This design was run with a modified .lib file in place of the original IHP SG13G2 PDK's. Gate delays, capacitances and power were changed (see the excerpt below), so these are not the results of the original IHP SG13G2. The PDK's .lef, .gds and wire RC files are unchanged.

<file path="config.mk">
export PLATFORM = ihp-sg13g2
export DESIGN_NAME = wsum_argmax_acc
export DESIGN_NICKNAME = d
export VERILOG_FILES = /design/src/rtl/wsum_argmax_acc.sv
export SDC_FILE = /design/constraint.sdc
export NUM_CORES = 1
export LEC_CHECK = 0
export ABC_CLOCK_PERIOD_IN_PS = 5760
export BUFFER_PORTS_ARGS = -buffer_cell sg13g2_buf_2
export CORE_AREA = 18 18 337 340
export CTS_CLUSTER_SIZE = 8
export DETAILED_ROUTE_END_ITERATION = 12
export DIE_AREA = 0 0 355 358
export GPL_ROUTABILITY_DRIVEN = 0
export GPL_TIMING_DRIVEN = 0
export LIB_FILES = /design/modified/sg13g2_stdcell_typ_1p20V_25C.lib
export PLACE_DENSITY = 0.48
export SYNTH_ARGS = -nofsm -noshare
export SYNTH_HDL_FRONTEND = slang
export SYNTH_SLANG_ARGS = --single-unit
</file>
<file path="constraint.sdc">
create_clock -name clk -period 5.76 [get_ports clk]
set_input_delay 0.864 -clock clk [delete_from_list [all_inputs] [get_ports clk]]
set_output_delay 0.864 -clock clk [all_outputs]
set_load 0.05 [all_outputs]
</file>
<file path="src/rtl/wsum_argmax_acc.sv">
// rtl/wsum_argmax_acc.sv - saturating per-column accumulator with argmax readout over a frame of beats
// Accumulates NUM_STEPS beats of eight column sums, scans one column per cycle for the maximum, then holds the result.
module wsum_argmax_acc #(
  parameter int NUM_STEPS = 4,
  parameter int ACC_W     = 16
) (
  input  logic             clk,
  input  logic             rst,
  input  logic             in_valid,
  output logic             in_ready,
  input  logic [11:0]      w_sum11,
  input  logic [11:0]      w_sum12,
  input  logic [11:0]      w_sum13,
  input  logic [11:0]      w_sum14,
  input  logic [11:0]      w_sum15,
  input  logic [11:0]      w_sum16,
  input  logic [11:0]      w_sum17,
  input  logic [11:0]      w_sum18,
  output logic             out_valid,
  input  logic             out_ready,
  output logic [2:0]       win_idx,
  output logic [ACC_W-1:0] win_val,
  output logic             acc_sat
);

  typedef enum logic [1:0] {ST_ACC, ST_SCAN, ST_OUT} state_t;

  localparam logic [7:0]       LAST_BEAT = 8'(NUM_STEPS - 1);
  localparam logic [ACC_W-1:0] ACC_MAX   = '1;

  state_t           state_q, state_d;
  logic [7:0]       cnt_q, cnt_d;
  logic [2:0]       scan_q, scan_d;
  logic [ACC_W-1:0] acc_q [8];
  logic [ACC_W-1:0] acc_d [8];
  logic             sat_q, sat_d;
  logic [ACC_W-1:0] best_val_q, best_val_d;
  logic [2:0]       best_idx_q, best_idx_d;
  logic [2:0]       win_idx_q, win_idx_d;
  logic [ACC_W-1:0] win_val_q, win_val_d;
  logic             acc_sat_q, acc_sat_d;
  logic             out_valid_q, out_valid_d;

  logic [11:0]      w_in [8];
  logic [ACC_W:0]   sum [8];
  logic             beat;
  logic             take;
  logic [ACC_W-1:0] cand_val;
  logic [2:0]       cand_idx;

  assign w_in[0] = w_sum11;
  assign w_in[1] = w_sum12;
  assign w_in[2] = w_sum13;
  assign w_in[3] = w_sum14;
  assign w_in[4] = w_sum15;
  assign w_in[5] = w_sum16;
  assign w_in[6] = w_sum17;
  assign w_in[7] = w_sum18;

  // in_ready is a pure function of state and rst so out_ready never reaches it.
  assign in_ready  = (state_q == ST_ACC) && !rst;
  assign beat      = in_valid && in_ready;
  assign out_valid = out_valid_q;
  assign win_idx   = win_idx_q;
  assign win_val   = win_val_q;
  assign acc_sat   = acc_sat_q;

  always_comb begin
    for (int i = 0; i < 8; i++) begin
      sum[i] = {1'b0, acc_q[i]} + (ACC_W + 1)'(w_in[i]);
    end
    // Strict compare keeps the lowest index on ties.
    take     = (scan_q == 3'd0) || (acc_q[scan_q] > best_val_q);
    cand_val = take ? acc_q[scan_q] : best_val_q;
    cand_idx = take ? scan_q : best_idx_q;
  end

  always_comb begin
    state_d     = state_q;
    cnt_d       = cnt_q;
    scan_d      = scan_q;
    acc_d       = acc_q;
    sat_d       = sat_q;
    best_val_d  = best_val_q;
    best_idx_d  = best_idx_q;
    win_idx_d   = win_idx_q;
    win_val_d   = win_val_q;
    acc_sat_d   = acc_sat_q;
    out_valid_d = out_valid_q;
    case (state_q)
      ST_ACC: begin
        if (beat) begin
          if (cnt_q == 8'd0) begin
            for (int i = 0; i < 8; i++) begin
              acc_d[i] = ACC_W'(w_in[i]);
            end
            sat_d = 1'b0;
          end else begin
            for (int i = 0; i < 8; i++) begin
              if (sum[i][ACC_W]) begin
                acc_d[i] = ACC_MAX;
                sat_d    = 1'b1;
              end else begin
                acc_d[i] = sum[i][ACC_W-1:0];
              end
            end
          end
          if (cnt_q == LAST_BEAT) begin
            cnt_d   = 8'd0;
            scan_d  = 3'd0;
            state_d = ST_SCAN;
          end else begin
            cnt_d = cnt_q + 8'd1;
          end
        end
      end
      ST_SCAN: begin
        best_val_d = cand_val;
        best_idx_d = cand_idx;
        scan_d     = scan_q + 3'd1;
        if (scan_q == 3'd7) begin
          win_idx_d   = cand_idx;
          win_val_d   = cand_val;
          acc_sat_d   = sat_q;
          out_valid_d = 1'b1;
          scan_d      = 3'd0;
          state_d     = ST_OUT;
        end
      end
      ST_OUT: begin
        if (out_ready) begin
          out_valid_d = 1'b0;
          state_d     = ST_ACC;
        end
      end
      default: state_d = ST_ACC;
    endcase
  end

  always_ff @(posedge clk) begin
    if (rst) begin
      state_q     <= ST_ACC;
      cnt_q       <= 8'd0;
      scan_q      <= 3'd0;
      for (int i = 0; i < 8; i++) begin
        acc_q[i] <= '0;
      end
      sat_q       <= 1'b0;
      best_val_q  <= '0;
      best_idx_q  <= 3'd0;
      win_idx_q   <= 3'd0;
      win_val_q   <= '0;
      acc_sat_q   <= 1'b0;
      out_valid_q <= 1'b0;
    end else begin
      state_q     <= state_d;
      cnt_q       <= cnt_d;
      scan_q      <= scan_d;
      acc_q       <= acc_d;
      sat_q       <= sat_d;
      best_val_q  <= best_val_d;
      best_idx_q  <= best_idx_d;
      win_idx_q   <= win_idx_d;
      win_val_q   <= win_val_d;
      acc_sat_q   <= acc_sat_d;
      out_valid_q <= out_valid_d;
    end
  end

endmodule

</file>
<file path="ihp-sg13g2_excerpts/config.mk">
# Some lines of ihp-sg13g2/config.mk
# A value set with ?= is a default, which the design's own settings replace.
export DONT_USE_CELLS += \
sg13g2_lgcp_1 \
sg13g2_sighold \
sg13g2_slgcp_1 \
sg13g2_dfrbp_2
export IO_PLACER_V ?= Metal2
export IO_PLACER_H ?= Metal3
export CORE_MARGIN ?= 17.5
export PLACE_DENSITY ?= 0.65
export MIN_ROUTING_LAYER    ?= Metal2
export MAX_ROUTING_LAYER    ?= Metal5
</file>
<file path="ihp-sg13g2_excerpts/tech.lef">
# Some lines of ihp-sg13g2/lef/sg13g2_tech.lef
LAYER Metal1
  TYPE ROUTING ;
  DIRECTION HORIZONTAL ;
  PITCH 0.42 ;
  WIDTH 0.16 ;
END Metal1
LAYER Metal2
  TYPE ROUTING ;
  DIRECTION VERTICAL ;
  PITCH 0.48 ;
  WIDTH 0.20 ;
END Metal2
LAYER Metal3
  TYPE ROUTING ;
  DIRECTION HORIZONTAL ;
  PITCH 0.42 ;
  WIDTH 0.20 ;
END Metal3
LAYER Metal4
  TYPE ROUTING ;
  DIRECTION VERTICAL ;
  PITCH 0.48 ;
  WIDTH 0.20 ;
END Metal4
LAYER Metal5
  TYPE ROUTING ;
  DIRECTION HORIZONTAL ;
  PITCH 0.42 ;
  WIDTH 0.20 ;
END Metal5
# Some lines of ihp-sg13g2/lef/sg13g2_stdcell.lef
SITE CoreSite
  CLASS CORE ;
  SIZE 0.48 BY 3.78 ;
END CoreSite
</file>
<file path="ihp-sg13g2_excerpts/setRC.tcl">
# Some lines of ihp-sg13g2/setRC.tcl
# kohm/um and pF/um, for estimates until the routed wires are extracted.
set_layer_rc -layer Metal2 -resistance 2.53519E-03 -capacitance 1.69121E-04
set_layer_rc -layer Metal3 -resistance 1.54329E-03 -capacitance 1.82832E-04
set_layer_rc -layer Metal4 -resistance 6.31424E-04 -capacitance 1.66454E-04
set_layer_rc -layer Metal5 -resistance 6.84051E-04 -capacitance 8.57431E-05
set_wire_rc -signal -resistance 2.07259E-03 -capacitance 1.73072E-04
set_wire_rc -clock -resistance 2.48603E-03 -capacitance 1.44812E-04
</file>
<file path="ihp-sg13g2_excerpts/modified/cells.lib">
/* Modified .lib (not the original IHP SG13G2 values) */
/* An excerpt, not the whole library; the values are the modified ones that the flow read. It holds,
   for a selection of cell families, the type with the most instances after synthesis of the first
   run. It also covers part of the worst setup path after synthesis of the first run. Some of that
   path's arcs have their delay table, with only the index points near the path's slews and loads.
   Where several tables fit an arc's edges, the slowest sets its delay; tables that set no delay on
   this path are left out. Further tables are examples, with their first few index points only.
   Everything else is left out. */
/* /design/modified/sg13g2_stdcell_typ_1p20V_25C.lib (modified) */
library (sg13g2_stdcell_typ_1p20V_25C) {
  delay_model : table_lookup;
  capacitive_load_unit (1,pf);
  leakage_power_unit : "1pW";
  time_unit : "1ns";
  voltage_unit : "1V";
  nom_voltage : 1.2;
  power_lut_template (POWER_7x7ds1) {
    variable_1 : input_transition_time;
    variable_2 : total_output_net_capacitance;
  }
  lu_table_template (TIMING_DELAY_7x7ds1) {
    variable_1 : input_net_transition;
    variable_2 : total_output_net_capacitance;
  }
  power_lut_template (passive_POWER_7x1ds1) {
    variable_1 : input_transition_time;
  }
  cell (sg13g2_a21oi_1) {
    area : 9.072;
    cell_leakage_power : 57.2385;
    pin (Y) {
      direction : "output";
      function : "!((A1*A2)+B1)";
      max_capacitance : 0.3;
    }
    pin (A1) {
      direction : "input";
      capacitance : 0.00313448;
    }
    pin (A2) {
      direction : "input";
      capacitance : 0.00317147;
    }
    pin (B1) {
      direction : "input";
      capacitance : 0.00299342;
    }
  }
  cell (sg13g2_a22oi_1) {
    area : 10.8486;
    pin (Y) {
      direction : "output";
      function : "!((A1*A2)+(B1*B2))";
      max_capacitance : 0.3;
      timing () {
        related_pin : "A2";
        timing_sense : negative_unate;
        timing_type : combinational;
        when : "(A1 * B1)";
        cell_fall (TIMING_DELAY_7x7ds1) {
          index_1 ("0.0186, 0.0966");
          index_2 ("0.001, 0.0234, 0.039");
          values ( \
            "0.0566073, 0.167722, 0.242841", \
            "0.0919282, 0.2114, 0.286989" \
          );
        }
      }
    }
    pin (A1) {
      direction : "input";
      capacitance : 0.00322775;
    }
    pin (A2) {
      direction : "input";
      capacitance : 0.00321952;
    }
    pin (B1) {
      direction : "input";
      capacitance : 0.00315938;
    }
    pin (B2) {
      direction : "input";
      capacitance : 0.00313601;
    }
  }
  cell (sg13g2_and2_1) {
    area : 9.072;
    cell_leakage_power : 101.831;
    pin (X) {
      direction : "output";
      function : "(A*B)";
      max_capacitance : 0.3;
    }
    pin (A) {
      direction : "input";
      capacitance : 0.00272054;
    }
    pin (B) {
      direction : "input";
      capacitance : 0.00271365;
    }
  }
  cell (sg13g2_and3_2) {
    area : 12.7008;
    pin (X) {
      direction : "output";
      function : "(A*B*C)";
      max_capacitance : 0.6;
      timing () {
        related_pin : "B";
        timing_sense : positive_unate;
        timing_type : combinational;
        cell_rise (TIMING_DELAY_7x7ds1) {
          index_1 ("0.0186, 0.0966");
          index_2 ("0.001, 0.0468");
          values ( \
            "0.112617, 0.195341", \
            "0.142833, 0.225926" \
          );
        }
      }
    }
    pin (A) {
      direction : "input";
      capacitance : 0.00273327;
    }
    pin (B) {
      direction : "input";
      capacitance : 0.00270064;
    }
    pin (C) {
      direction : "input";
      capacitance : 0.00270479;
    }
  }
  cell (sg13g2_buf_1) {
    area : 7.2576;
    cell_leakage_power : 59.5712;
    pin (X) {
      direction : "output";
      function : "A";
      max_capacitance : 0.3;
      internal_power () {
        related_pin : "A";
        rise_power (POWER_7x7ds1) {
          index_1 ("0.0186, 0.0966, 0.174");
          index_2 ("0.001, 0.0234, 0.039");
          values ( \
            "0.00360008, 0.00385838, 0.00385175", \
            "0.00342912, 0.00364084, 0.00368922", \
            "0.00345306, 0.00360837, 0.0036138" \
          );
        }
      }
    }
    pin (A) {
      direction : "input";
      capacitance : 0.0026029;
    }
  }
  cell (sg13g2_buf_4) {
    area : 14.5152;
    pin (X) {
      direction : "output";
      function : "A";
      max_capacitance : 1.2;
      timing () {
        related_pin : "A";
        timing_sense : positive_unate;
        timing_type : combinational;
        cell_rise (TIMING_DELAY_7x7ds1) {
          index_1 ("0.0966, 0.174");
          index_2 ("0.001, 0.0936");
          values ( \
            "0.105808, 0.177993", \
            "0.133545, 0.208054" \
          );
        }
      }
    }
    pin (A) {
      direction : "input";
      capacitance : 0.00425747;
    }
  }
  cell (sg13g2_dfrbpq_1) {
    area : 48.9888;
    cell_leakage_power : 326.73;
    pin (Q) {
      direction : "output";
      function : "IQ";
      max_capacitance : 0.3;
      timing () {
        related_pin : "CLK";
        timing_sense : non_unate;
        timing_type : rising_edge;
        cell_rise (TIMING_DELAY_7x7ds1) {
          index_1 ("0.0186, 0.0966, 0.174");
          index_2 ("0.001, 0.0234");
          values ( \
            "0.214147, 0.303532", \
            "0.26562, 0.355792", \
            "0.300786, 0.390793" \
          );
        }
      }
    }
    pin (CLK) {
      direction : "input";
      capacitance : 0.00393295;
      internal_power () {
        rise_power (passive_POWER_7x1ds1) {
          index_1 ("0.0186, 0.0966");
          values ( \
            "0.00773276, 0.00746235" \
          );
        }
      }
    }
    pin (D) {
      direction : "input";
      capacitance : 0.00201586;
    }
    pin (RESET_B) {
      direction : "input";
      capacitance : 0.00722306;
    }
    ff (IQ,IQN) {
      clear : "RESET_B'";
      clocked_on : "CLK";
      next_state : "D";
    }
  }
  cell (sg13g2_inv_1) {
    area : 5.4432;
    cell_leakage_power : 30.2415;
    pin (Y) {
      direction : "output";
      function : "!(A)";
      max_capacitance : 0.3;
      timing () {
        related_pin : "A";
        timing_sense : negative_unate;
        timing_type : combinational;
        cell_rise (TIMING_DELAY_7x7ds1) {
          index_1 ("0.0186, 0.0966, 0.174");
          index_2 ("0.001, 0.0234");
          values ( \
            "0.0265285, 0.109517", \
            "0.0513851, 0.164319", \
            "0.0638025, 0.207729" \
          );
        }
      }
    }
    pin (A) {
      direction : "input";
      capacitance : 0.00301082;
    }
  }
  cell (sg13g2_mux2_1) {
    area : 18.144;
    cell_leakage_power : 238.949;
    pin (X) {
      direction : "output";
      function : "(!S*A0)+(S*A1)";
      max_capacitance : 0.3;
      timing () {
        related_pin : "A0";
        timing_sense : positive_unate;
        timing_type : combinational;
        cell_rise (TIMING_DELAY_7x7ds1) {
          index_1 ("0.0186, 0.0966");
          index_2 ("0.001, 0.0234, 0.039");
          values ( \
            "0.0738744, 0.139909, 0.181417", \
            "0.107082, 0.173428, 0.215026" \
          );
        }
      }
    }
    pin (A0) {
      direction : "input";
      capacitance : 0.00378155;
    }
    pin (A1) {
      direction : "input";
      capacitance : 0.00392307;
    }
    pin (S) {
      direction : "input";
      capacitance : 0.00686842;
    }
  }
  cell (sg13g2_nand2_1) {
    area : 7.2576;
    cell_leakage_power : 43.8726;
    pin (Y) {
      direction : "output";
      function : "!(A*B)";
      max_capacitance : 0.3;
      timing () {
        related_pin : "A";
        timing_sense : negative_unate;
        timing_type : combinational;
        cell_rise (TIMING_DELAY_7x7ds1) {
          index_1 ("0.0186, 0.0966, 0.174");
          index_2 ("0.001, 0.0234, 0.039");
          values ( \
            "0.0209006, 0.0799115, 0.119688", \
            "0.0402092, 0.119152, 0.160348", \
            "0.049845, 0.150243, 0.196359" \
          );
        }
      }
    }
    pin (A) {
      direction : "input";
      capacitance : 0.00274163;
    }
    pin (B) {
      direction : "input";
      capacitance : 0.00282921;
    }
  }
  cell (sg13g2_nor2_1) {
    area : 7.2576;
    cell_leakage_power : 83.7527;
    pin (Y) {
      direction : "output";
      function : "!(A+B)";
      max_capacitance : 0.3;
    }
    pin (A) {
      direction : "input";
      capacitance : 0.00291905;
    }
    pin (B) {
      direction : "input";
      capacitance : 0.0028023;
    }
  }
  cell (sg13g2_nor2_2) {
    area : 10.8864;
    pin (Y) {
      direction : "output";
      function : "!(A+B)";
      max_capacitance : 0.3;
      timing () {
        related_pin : "B";
        timing_sense : negative_unate;
        timing_type : combinational;
        cell_fall (TIMING_DELAY_7x7ds1) {
          index_1 ("0.174, 0.3294");
          index_2 ("0.001, 0.0234");
          values ( \
            "0.0524683, 0.121893", \
            "0.0654242, 0.162382" \
          );
        }
      }
    }
    pin (A) {
      direction : "input";
      capacitance : 0.00557119;
    }
    pin (B) {
      direction : "input";
      capacitance : 0.00538015;
    }
  }
  cell (sg13g2_o21ai_1) {
    area : 9.072;
    cell_leakage_power : 87.3816;
    pin (Y) {
      direction : "output";
      function : "!((A1+A2)*B1)";
      max_capacitance : 0.3;
      timing () {
        related_pin : "A1";
        timing_sense : negative_unate;
        timing_type : combinational;
        cell_rise (TIMING_DELAY_7x7ds1) {
          index_1 ("0.0966, 0.174, 0.3294");
          index_2 ("0.001, 0.0234");
          values ( \
            "0.117278, 0.314919", \
            "0.140077, 0.349031", \
            "0.172421, 0.411461" \
          );
        }
      }
      internal_power () {
        related_pin : "B1";
        rise_power (POWER_7x7ds1) {
          index_1 ("0.0186, 0.0966");
          index_2 ("0.001, 0.0234");
          values ( \
            "0.000897593, 0.00116979", \
            "0.000816306, 0.00104469" \
          );
        }
      }
    }
    pin (A1) {
      direction : "input";
      capacitance : 0.00482132;
    }
    pin (A2) {
      direction : "input";
      capacitance : 0.00477706;
    }
    pin (B1) {
      direction : "input";
      capacitance : 0.00458977;
    }
  }
  cell (sg13g2_or2_1) {
    area : 9.072;
    cell_leakage_power : 102.257;
    pin (X) {
      direction : "output";
      function : "(A+B)";
      max_capacitance : 0.3;
      timing () {
        related_pin : "A";
        timing_sense : positive_unate;
        timing_type : combinational;
        cell_rise (TIMING_DELAY_7x7ds1) {
          index_1 ("0.0186, 0.0966");
          index_2 ("0.001, 0.0234, 0.039");
          values ( \
            "0.0552394, 0.119894, 0.162459", \
            "0.0916598, 0.156827, 0.199444" \
          );
        }
      }
    }
    pin (A) {
      direction : "input";
      capacitance : 0.00244406;
    }
    pin (B) {
      direction : "input";
      capacitance : 0.00227415;
    }
  }
  cell (sg13g2_tiehi) {
    area : 7.2576;
    cell_leakage_power : 37.1623;
    pin (L_HI) {
      direction : "output";
      function : "1";
    }
  }
  cell (sg13g2_xnor2_1) {
    area : 14.5152;
    cell_leakage_power : 149.971;
    pin (Y) {
      direction : "output";
      function : "!(A^B)";
      max_capacitance : 0.3;
      timing () {
        related_pin : "A";
        timing_sense : non_unate;
        timing_type : combinational;
        cell_rise (TIMING_DELAY_7x7ds1) {
          index_1 ("0.0186, 0.0966, 0.174");
          index_2 ("0.001, 0.0234, 0.039");
          values ( \
            "0.0875777, 0.300128, 0.444919", \
            "0.13192, 0.351919, 0.497295", \
            "0.159466, 0.396651, 0.543283" \
          );
        }
      }
    }
    pin (A) {
      direction : "input";
      capacitance : 0.00758942;
    }
    pin (B) {
      direction : "input";
      capacitance : 0.00686922;
    }
  }
}
</file>
(results with the modified .lib)
Use of the excerpt's cells after synthesis of the first run
cells by type
  library cell                   number  total area (µm²)
  buf_1                          310     2249.9
  o21ai_1                        273     2476.7
  nand2_1                        200     1451.5
  dfrbpq_1                       182     8916.0
  a21oi_1                        170     1542.2
  nor2_1                         170     1233.8
  inv_1                          116     631.4
  mux2_1                         70      1270.1
  and2_1                         62      562.5
  or2_1                          40      362.9
  xnor2_1                        36      522.5
  a22oi_1                        34      368.9
  buf_4                          13      188.7
  and3_2                         1       12.7
  nor2_2                         1       10.9
  tiehi                          1       7.3
  types not in the excerpt (24)  692     8402.5
  total                          2371    30210.3

Cell delays on the worst setup path before layout of the first run
OpenSTA, ideal clock, no wires.

launch
  kind = input-to-reg
  input arrival = 0.8640 ns

arc by arc
  library cell  arc    edges       input slew (ns)  fanout  load capacitance (pF)  cell delay (ns)
  buf_16        A->X   rise->rise  0.0000           7       0.0250                 0.0486
  a22oi_1       A2->Y  rise->fall  0.0182           2       0.0067                 0.0848
  o21ai_1       A2->Y  fall->rise  0.0762           5       0.0174                 0.2451
  a21oi_2       A1->Y  rise->fall  0.2548           3       0.0091                 0.1396
  a221oi_1      A1->Y  fall->rise  0.0979           1       0.0044                 0.1949
  buf_4         A->X   rise->rise  0.1487           6       0.0225                 0.1416
  a21o_2        A2->X  rise->rise  0.0423           3       0.0085                 0.1323
  and3_2        B->X   rise->rise  0.0421           1       0.0100                 0.1380
  buf_8         A->X   rise->rise  0.0447           4       0.0177                 0.0706
  o21ai_1       A1->Y  rise->fall  0.0222           5       0.0159                 0.1365
  o21ai_1       A1->Y  fall->rise  0.1354           4       0.0141                 0.2477
  nor2_2        B->Y   rise->fall  0.2203           1       0.0097                 0.0864
  buf_8         A->X   fall->fall  0.0624           10      0.0310                 0.0889
  a221oi_1      A1->Y  fall->rise  0.0268           1       0.0020                 0.1389

end of the path
  arrival time = 2.7580 ns
  required time = 5.5596 ns
  setup slack = 2.8015 ns

(results with the modified .lib)
==> results of run 1 <==
## worst max-delay path, cell delays in order (launching register included)
cell      delay, ps
dfrbpq_1        240
buf_4           160
buf_4           140
buf_1           420
buf_4           260
buf_1           330
nand2_1         110
nand3_1         110
nand4_1         220
buf_1           160
a221oi_1        230
o21ai_1         140
a221oi_1        270
nor4_1          190
o21ai_1         150
buf_1           130
buf_1           190
buf_2           130
buf_1           190
nand3_1         110
a21oi_1          90
## per-stage QoR
stage	instances	power (mW)	utilization
2_1_floorplan	2552	1.58	-
3_3_place_gp	2599	1.76	0.316
3_5_place_dp	2706	1.80	0.323
4_1_cts	2765	3.25	0.347
5_1_grt	2765	3.37	0.347
6_report	2765	3.25	0.347
## per-layer routing
| metal | part of all wire | up-vias | routed length, um |
|---|---|---|---|
| Metal2 | 0.44 | 8432 | 47100 |
| Metal3 | 0.49 | 768 | 53200 |
| Metal5 | 0.0055 | - | 588 |
| Metal1 | - | 8943 | - |
| Metal4 | 0.062 | 44 | 6650 |
## Yosys cell counts, types with 15 or more instances
cell type | instances | share of area
a21oi_1 | 170 | 0.051
and2_1 | 62 | 0.019
nor2b_1 | 41 | 0.012
nand3_1 | 118 | 0.035
mux4_1 | 24 | 0.030
dfrbpq_1 | 182 | 0.30
nor2_1 | 170 | 0.041
xor2_1 | 28 | 0.013
mux2_1 | 70 | 0.042
inv_1 | 116 | 0.021
buf_2 | 23 | 0.0069
o21ai_1 | 273 | 0.082
nor4_1 | 15 | 0.0054
and3_1 | 21 | 0.0088
nor3_1 | 146 | 0.044
a221oi_1 | 101 | 0.049
or2_1 | 40 | 0.012
buf_1 | 310 | 0.074
nand3b_1 | 28 | 0.012
xnor2_1 | 36 | 0.017
nand4_1 | 26 | 0.0094
a22oi_1 | 34 | 0.012
nand2b_1 | 47 | 0.014
nand2_1 | 200 | 0.048
a21o_1 | 35 | 0.015
## worst min-delay path by stage
| stage | end | depth (start not counted) | startpoint |
|---|---|---|---|
| floorplan | best_val_q[0]$_SDFFE_PP0P_ | 2 | best_val_q[0]$_SDFFE_PP0P_ |
| global placement | win_val[13]$_SDFFE_PP0P_ | 2 | win_val[13]$_SDFFE_PP0P_ |
| detailed placement | win_val[5]$_SDFFE_PP0P_ | 2 | win_val[5]$_SDFFE_PP0P_ |
| CTS | win_val[5]$_SDFFE_PP0P_ | 2 | win_val[5]$_SDFFE_PP0P_ |
| global route | win_val[5]$_SDFFE_PP0P_ | 2 | win_val[5]$_SDFFE_PP0P_ |
| finish | win_val[6]$_SDFFE_PP0P_ | 2 | win_val[6]$_SDFFE_PP0P_ |
## power groups by stage
stage / registers [mW] / logic [mW] / clock network, mW
after global routing: 1.25 / 0.615 / 1.51
after global placement: 1.25 / 0.507 / 0
after CTS: 1.25 / 0.548 / 1.45
final: 1.25 / 0.558 / 1.44
after detailed placement: 1.25 / 0.545 / 0
after floorplan: 1.25 / 0.332 / 0
## flip-flops by register name, summed over array words and instances (netlist names)
signal,cells
out_valid,1
win_val,16
cnt_q,8
sat_q,1
acc_q,128
win_idx,3
state_q,2
acc_sat,1
best_val_q,16
scan_q,3
best_idx_q,3
## cells by family after synthesis
group,after synthesis,share of synthesized area
muxes,95,0.0730
xor gates and xnor gates,64,0.0308
other,1,0.000240
AOI/OAI and AO/OA,617,0.210
DFF,182,0.295
and+or+nand+nor,935,0.270
buffers and inverters,477,0.120
## area by class of cell
type                       instances  area share
buffer                           361      0.0855
clock buffer                      59      0.0675
inverter                         116      0.0180
multi-input combinational       1711       0.503
sequential                       182       0.254
tie                              182      0.0376
timing repair buffer             154      0.0343
==> impl_metrics.py, run 1 <==
metrics = {
    "sta": {
        "maxSlewViolCount": 0,
        "fin_crit_ps": 4180,
        "worst_slack_ps": 1580,
        "timing.final.crit_share": 0.726,
        "drv_fanout": 1,
        "max_freq_mhz": 239,
        "holdWs_ps": 385,
        "skew_ps": 38.1,
        "hold_violations": 0,
        "setup_viol": 0,
        "setup_tns_ps": 0,
        "tightest_slew_ps": 805,
        "rsz0062_at_grt": "no",
        "max_slew_margin": 0.679,
    },
    "status": {
        "violations": "max-fanout violations",
        "status": "finished, violations left",
    },
    "global_routing": {
        "first_global_vias": 17500,
        "antenna_found_initial": 0,
        "grtUsagemetal2": 0.239,
        "grt_pass1_wl_mm": 149,
        "grt.busiest_layer": "Metal2",
        "grt_max_degree": 17,
        "overflow": 0,
        "use_metal3": 0.194,
        "track_usage": 0.109,
        "grt_util_metal4": 0.00540,
    },
    "clocking": {
        "cts_max_level": 5,
        "cts_resized": 0,
        "clk_pin_slew_ps": 20,
        "cts_tree": "done",
        "cts_setup_buffers": 0,
        "cts_buffer_depth": 3,
        "cts_root_buf": "buf_16",
        "cts.sinks": 182,
        "ctsHoldBuffers": 0,
        "worstSkewPairLatency_ps": 320,
        "cts_buffers": 49,
    },
    "floorplanning": {
        "die_width_um": 355,
        "tapCellCount": 0,
        "design.die.area_um2": 127000,
        "initial_utilization": 0.299,
        "num_rows": 84,
        "die_y_um": 358,
        "ios": 122,
        "core_area_um2": 101000,
    },
    "drt": {
        "dr_total_vias": 18200,
        "drt_pre_antenna_iters": 7,
        "drt-total-wl_mm": 108,
        "vias_per_cell": 6.58,
        "initialDrtViolationCount": 1500,
        "drc_errors": 0,
        "wl_per_cell_um": 38.9,
        "drt.antenna.violating_nets": 0,
    },
    "final_layout": {
        "num_antenna_cells": 0,
        "multi_input_area_um2": 17700,
        "finalInstanceArea_um2": 35100,
        "seq_area_um2": 8920,
        "layout_common_cells": "417 x buf_1, 273 x o21ai_1, 200 x nand2_1",
        "syn_to_final_growth_pct": 16.2,
        "final_common_cell": "buf_1",
        "layout-drive-gt1-share": 0.0582,
        "nets": 2857,
        "nFillCells": 6742,
    },
    "pwr": {
        "p_int_mw": 2.17,
        "power_frac_seq": 0.383,
        "clkPwrFrac": 0.445,
        "p_switching_mw": 1.07,
        "switching_share": 0.331,
        "combPwrFrac": 0.172,
        "vdd_drop_max_mv": 2.90,
        "power.density_nw_per_um2": 92.5,
        "p_leak_nw": 2730,
    },
    "placed_design": {
        "pre_cts_ws_ps": 1440,
        "hpwl_mm": 87.5,
        "placed_area_um2": 32700,
        "io_buffers": 47,
    },
    "synthesis": {
        "synth-seq-area-share": 0.295,
        "synth.distinct_cells": 40,
        "yosys_most_used_dff": "dfrbpq_1",
        "yosysWarnings": 1,
        "ys_ff_latch": 182,
        "netlist_instances": 2371,
        "avgSynthCellArea_um2": 12.7,
        "synth_area_um2": 30200,
    },
    "worst_setup_path": {
        "cp-end-kind": "flop",
        "r2r-start": "scan_q[0]$_SDFFE_PP0P_",
        "timing.rr.end": "best_val_q[1]$_SDFFE_PP0P_",
        "regToRegSetupSlack_ps": 1580,
        "cp-start-kind": "flop",
        "critical_path_class": "flop to flop",
        "cp.required_ps": 5890,
        "critPathMaxFanout": 8,
        "reg2regPathDepth": 20,
        "cp-startpoint": "scan_q[0]$_SDFFE_PP0P_",
        "crit_path_end": "best_val_q[1]$_SDFFE_PP0P_",
        "crit_arrival_ps": 4320,
    },
    "flow_run": {
        "cap_violations": 0,
    },
    "hold_path": {
        "hold_path_class": "flop to flop",
    },
}
(Power assumes the default switching activity.)
==> run 2, diff against run 1 <==
Settings changed: ABC_CLOCK_PERIOD_IN_PS 5760 to 3600, PLACE_DENSITY 0.48 to 0.49.
Clock period 5.76 ns to 3.6 ns, I/O delays scaled along.
(results with the modified .lib)
==> impl_metrics.py, run 2 (synthesized netlist as in run 1, its figures left out) <==
metrics = {
    "drt": {
        "initialDrtViolationCount": 1615,
        "drt-total-wl_mm": 107,
        "dr_total_vias": 18500,
        "drc_errors": 0,
        "wl_per_cell_um": 38.6,
        "drt.antenna.violating_nets": 0,
        "vias_per_cell": 6.67,
        "drt_pre_antenna_iters": 5,
    },
    "final_layout": {
        "final_common_cell": "buf_1",
        "syn_to_final_growth_pct": 16.4,
        "seq_area_um2": 8920,
        "final_cells": 2767,
        "nets": 2859,
        "nFillCells": 6782,
        "multi_input_area_um2": 17700,
        "finalInstanceArea_um2": 35200,
        "num_antenna_cells": 0,
        "top_register": "acc_q",
        "layout-drive-gt1-share": 0.0661,
        "layout_common_cells": "398 x buf_1, 273 x o21ai_1, 200 x nand2_1",
        "largest_register_ffs": 128,
    },
    "worst_setup_path": {
        "cp-end-kind": "flop",
        "cp_common_cell": "buf_2",
        "crit_arrival_ps": 3570,
        "crit_family": "buffers and inverters",
        "cp.required_ps": 3740,
        "critPathMaxStageDelay_ps": 350,
        "critical_path_class": "flop to flop",
        "cp-start-kind": "flop",
        "cp_cell_sequence": "buf_4, buf_2, buf_2, mux2_1, mux4_1, a22oi_1, a22oi_1, nor4_1, a221oi_1, buf_2, nor4_1, o21ai_1, buf_1, buf_2, buf_2, buf_2, nor3_1, nor3_1",
        "critPathSlowestCell": "mux4_1",
        "critPathMaxFanout": 8,
        "worst-path-buf-inv": 8,
    },
    "global_routing": {
        "grt_pass1_wl_mm": 147,
        "track_usage": 0.108,
        "grt_max_degree": 17,
        "antenna_found_initial": 0,
        "overflow": 0,
        "first_global_vias": 17200,
    },
    "clocking": {
        "cts_buffers": 49,
        "cts_buffer_depth": 3,
        "clk_pin_slew_ps": 20,
        "cts_max_level": 5,
        "cts_tree": "done",
        "cts.sinks": 182,
        "cts_root_buf": "buf_16",
        "worstSkewPairLatency_ps": 320,
    },
    "floorplanning": {
        "initial_utilization": 0.299,
        "core_area_um2": 101000,
        "die_width_um": 355,
        "num_rows": 84,
        "tapCellCount": 0,
        "design.die.area_um2": 127000,
        "ios": 122,
        "die_y_um": 358,
    },
    "status": {
        "status": "finished, violations left",
        "violations": "max-fanout violations",
    },
    "pwr": {
        "p_leak_nw": 2730,
        "p_total_mw": 5.22,
        "power.density_nw_per_um2": 148,
        "vdd_drop_max_mv": 2.70,
    },
    "hold_path": {
        "hold_path_class": "flop to flop",
    },
    "sta": {
        "setup_tns_ps": 0,
        "rsz0062_at_grt": "no",
        "maxSlewViolCount": 0,
        "setup_viol": 0,
        "skew_ps": 20.5,
        "drv_fanout": 1,
        "holdWs_ps": 389,
        "fin_crit_ps": 3440,
        "tightest_slew_ps": 816,
        "max_slew_margin": 0.675,
        "timing.final.crit_share": 0.955,
        "hold_violations": 0,
        "max_freq_mhz": 291,
    },
    "placed_design": {
        "placed_area_um2": 32700,
        "io_buffers": 47,
        "hpwl_mm": 86.4,
        "place_inst": 2706,
    },
    "flow_run": {
        "cap_violations": 0,
    },
}
## run 2: cell count changes in the layout (fill, tap and decap cells not counted), sizes merged
cell and delta:
buf +2
## run 2: layout make-up
cell class | count | share of cell area
sequential | 182 | 0.253
multi-input combinational | 1711 | 0.502
inverter | 116 | 0.0180
clock buffer | 59 | 0.0673
buffer | 361 | 0.0853
tie | 182 | 0.0376
timing repair buffer | 156 | 0.0361
## run 2: worst paths after layout
| check | from | to | slack, ps | cells after the start |
|---|---|---|---|---|
| hold / removal | win_val[13]$_SDFFE_PP0P_ | win_val[13]$_SDFFE_PP0P_ | 390 | 2 |
| hold reg to reg | win_val[13]$_SDFFE_PP0P_ | win_val[13]$_SDFFE_PP0P_ | 390 | 2 |
| setup / recovery | scan_q[0]$_SDFFE_PP0P_ | win_val[0]$_SDFFE_PP0P_ | 160 | 18 |
| setup reg to reg | scan_q[0]$_SDFFE_PP0P_ | win_val[0]$_SDFFE_PP0P_ | 160 | 18 |
## run 2: worst reg2reg max path, stage delays in order (launching register included)
cell and delay [ps]:
dfrbpq_1 240, buf_4 160, buf_2 150, buf_2 270, mux2_1 290, mux4_1 350, a22oi_1 180, a22oi_1 110
nor4_1 170, a221oi_1 130, buf_2 120, nor4_1 280, o21ai_1 150, buf_1 90, buf_2 130, buf_2 100
buf_2 110, nor3_1 140, nor3_1 90
## run 2: timing repair
action,4_1_cts,5_1_grt
endpoints found under the setup margin,42,65
resized for setup,7,17
cloned,0,0
setup buffers,1,1
pin swaps,1,1
hold buffers,0,0
## run 2: power breakdown
| group | internal [mW] | total (mW) | switching (mW) |
|---|---|---|---|
| Combinational | 0.190 | 0.893 | 0.702 |
| Sequential | 1.98 | 1.99 | 0.0171 |
| Clock | 1.31 | 2.33 | 1.02 |
| Total | 3.47 | 5.22 | 1.74 |
## run 2: layer usage
metal	vias to the layer above	global-route usage	wire length (um)
Metal4	47	0.00617	6570
Metal3	850	0.190	52400
Metal1	8947	-	-
Metal5	-	0.000774	525
Metal2	8623	0.241	47300
## run 2: per-stage QoR
step                      worst slack (ps)   util
after floorplan                        966      -
after global placement                 300  0.316
after detailed placement              -549  0.323
after CTS                             17.4  0.347
after global routing                  18.4  0.348
final                                  163  0.348
==> run 3, diff against run 2 <==
Settings changed: CORE_AREA 18 18 337 340 to 18 18 250 253, DIE_AREA 0 0 355 358 to 0 0 268 271, PLACE_DENSITY 0.49 to 0.82.
(results with the modified .lib)
==> impl_metrics.py, run 3 (synthesized netlist as in run 1, its figures left out) <==
metrics = {
    "status": {
        "status": "finished, violations left",
        "violations": "max-fanout violations",
    },
    "pwr": {
        "vdd_drop_max_mv": 4.69,
        "power_frac_seq": 0.431,
        "p_leak_nw": 864,
        "p_switching_mw": 1.55,
        "p_int_mw": 3.06,
        "power.density_nw_per_um2": 134,
        "switching_share": 0.336,
        "clkPwrFrac": 0.380,
        "combPwrFrac": 0.188,
    },
    "placed_design": {
        "placed_area_um2": 32700,
        "hpwl_mm": 74.9,
        "io_buffers": 47,
        "pre_cts_ws_ps": -291,
        "place_inst": 2706,
    },
    "sta": {
        "hold_violations": 0,
        "max_freq_mhz": 291,
        "worst_slack_ps": 163,
        "timing.final.crit_share": 0.955,
        "tightest_slew_ps": 643,
        "skew_ps": 7.39,
        "max_slew_margin": 0.744,
        "maxSlewViolCount": 0,
        "setup_viol": 0,
        "drv_fanout": 1,
        "fin_crit_ps": 3440,
    },
    "floorplanning": {
        "design.die.area_um2": 72600,
        "tapCellCount": 0,
        "ios": 122,
        "num_rows": 61,
        "core_area_um2": 53300,
        "die_width_um": 268,
        "die_y_um": 271,
        "initial_utilization": 0.566,
    },
    "worst_setup_path": {
        "r2r-start": "scan_q[0]$_SDFFE_PP0P_",
        "regToRegSetupSlack_ps": 160,
        "cp-start-kind": "flop",
        "cp-end-kind": "flop",
        "critical_path_class": "flop to flop",
        "crit_arrival_ps": 3620,
        "reg2regPathDepth": 21,
        "critPathMaxStageDelay_ps": 240,
        "cp.required_ps": 3790,
        "timing.rr.end": "best_val_q[1]$_SDFFE_PP0P_",
        "critPathMaxFanout": 8,
        "cp_cell_sequence": "buf_4, buf_4, buf_4, buf_4, buf_2, nand2_1, nand3_1, nand4_1, buf_1, a221oi_1, o21ai_1, a221oi_1, buf_2, nor4_1, o21ai_1, buf_1, buf_2, buf_2, buf_1, nand3_1, a21oi_1",
        "critPathSlowestCell": "dfrbpq_1",
    },
    "final_layout": {
        "num_antenna_cells": 0,
        "layout-drive-gt1-share": 0.0607,
        "top_register": "acc_q",
        "layout_common_cells": "412 x buf_1, 273 x o21ai_1, 200 x nand2_1",
        "final_common_cell": "buf_1",
        "nets": 2858,
        "largest_register_ffs": 128,
        "final_cells": 2766,
        "finalInstanceArea_um2": 34400,
        "syn_to_final_growth_pct": 13.9,
    },
    "hold_path": {
        "worstHoldStart": "win_val[6]$_SDFFE_PP0P_",
        "hold_path_class": "flop to flop",
        "min_to": "win_val[6]$_SDFFE_PP0P_",
        "holdPathStages": 2,
    },
    "clocking": {
        "cts_buffer_depth": 3,
        "worstSkewPairLatency_ps": 380,
        "cts_buffers": 49,
        "cts_max_level": 5,
        "cts.sinks": 182,
        "cts_root_buf": "buf_8",
        "clk_pin_slew_ps": 30,
        "cts_tree": "done",
    },
    "drt": {
        "vias_per_cell": 7.04,
        "initialDrtViolationCount": 2313,
        "drt_pre_antenna_iters": 5,
        "dr_total_vias": 19500,
        "wl_per_cell_um": 33.9,
        "drt-total-wl_mm": 93.7,
        "drt.antenna.violating_nets": 0,
        "drc_errors": 0,
    },
    "global_routing": {
        "track_usage": 0.166,
        "grt_max_degree": 17,
        "antenna_found_initial": 0,
        "overflow": 0,
        "first_global_vias": 17600,
        "grt_pass1_wl_mm": 136,
    },
    "flow_run": {
        "cap_violations": 0,
    },
}
run 3: cell count changes in the layout (fill, tap and decap cells not counted):
cell / before / now
buf_8: 8 / 41
buf_16: 51 / 18
buf_1: 398 / 412
buf_4: 26 / 24
buf_2: 88 / 75
run 3: timing repair:
| item | 4_1_cts | 5_1_grt |
|---|---|---|
| gates resized for setup | 3 | 4 |
| hold buffers | 0 | 0 |
| setup buffers | 0 | 1 |
| pin swaps | 0 | 1 |
| setup endpoints to repair | 31 | 21 |
run 3: how the worst max path moves through the flow:
stage	start	to
finish	scan_q[0]$_SDFFE_PP0P_	best_val_q[1]$_SDFFE_PP0P_
detailed placement	scan_q[0]$_SDFFE_PP0P_	win_val[4]$_SDFFE_PP0P_
global route	scan_q[0]$_SDFFE_PP0P_	win_val[14]$_SDFFE_PP0P_
global placement	scan_q[0]$_SDFFE_PP0P_	win_val[12]$_SDFFE_PP0P_
floorplan	w_sum13[1]	acc_q[81]$_SDFFE_PP0P_
CTS	scan_q[0]$_SDFFE_PP0P_	win_val[4]$_SDFFE_PP0P_
run 3: metrics by stage:
stage / utilization / hold slack (ps) / TNS [ps] / total power, mW
floorplan: - / 378 / 0 / 2.53
global placement: 0.599 / 376 / 0 / 2.75
detailed placement: 0.613 / 380 / -4910 / 2.83
CTS: 0.645 / 384 / 0 / 4.55
global route: 0.645 / 394 / -58.7 / 4.76
finish: 0.645 / 389 / 0 / 4.61
run 3: power by group through the flow:
stage	registers [mW]	clock network, mW	logic (mW)
global route	1.99	1.84	0.933
global placement	2.00	0	0.745
finish	1.99	1.75	0.867
detailed placement	2.01	0	0.821
CTS	1.99	1.74	0.827
floorplan	2.00	0	0.531
run 3: final cells by class:
cell class                      count  area, um^2
Inverter                          116         631
Fill cell                        2838       18900
Buffer                            361        3000
Timing Repair Buffer              155        1230
Multi-Input combinational cell   1711       17700
Tie cell                          182        1320
Sequential cell                   182        8920
Clock buffer                       59        1650
run 3: worst max-delay path, delay by kind of cell (launching register included):
| family | cells | cell delay [ps] |
|---|---|---|
| compound gates | 5 | 800 |
| flops | 1 | 240 |
| buf+inv | 11 | 1610 |
| simple gates | 5 | 570 |
run 3: layer usage:
metal	track usage	wire [um]	vias to the layer above	share of wire
Metal5	0.00258	1450	-	0.016
Metal4	0.0301	14000	123	0.15
Metal3	0.258	40200	1652	0.43
Metal2	0.389	38000	8759	0.41
Metal1	-	-	8935	-
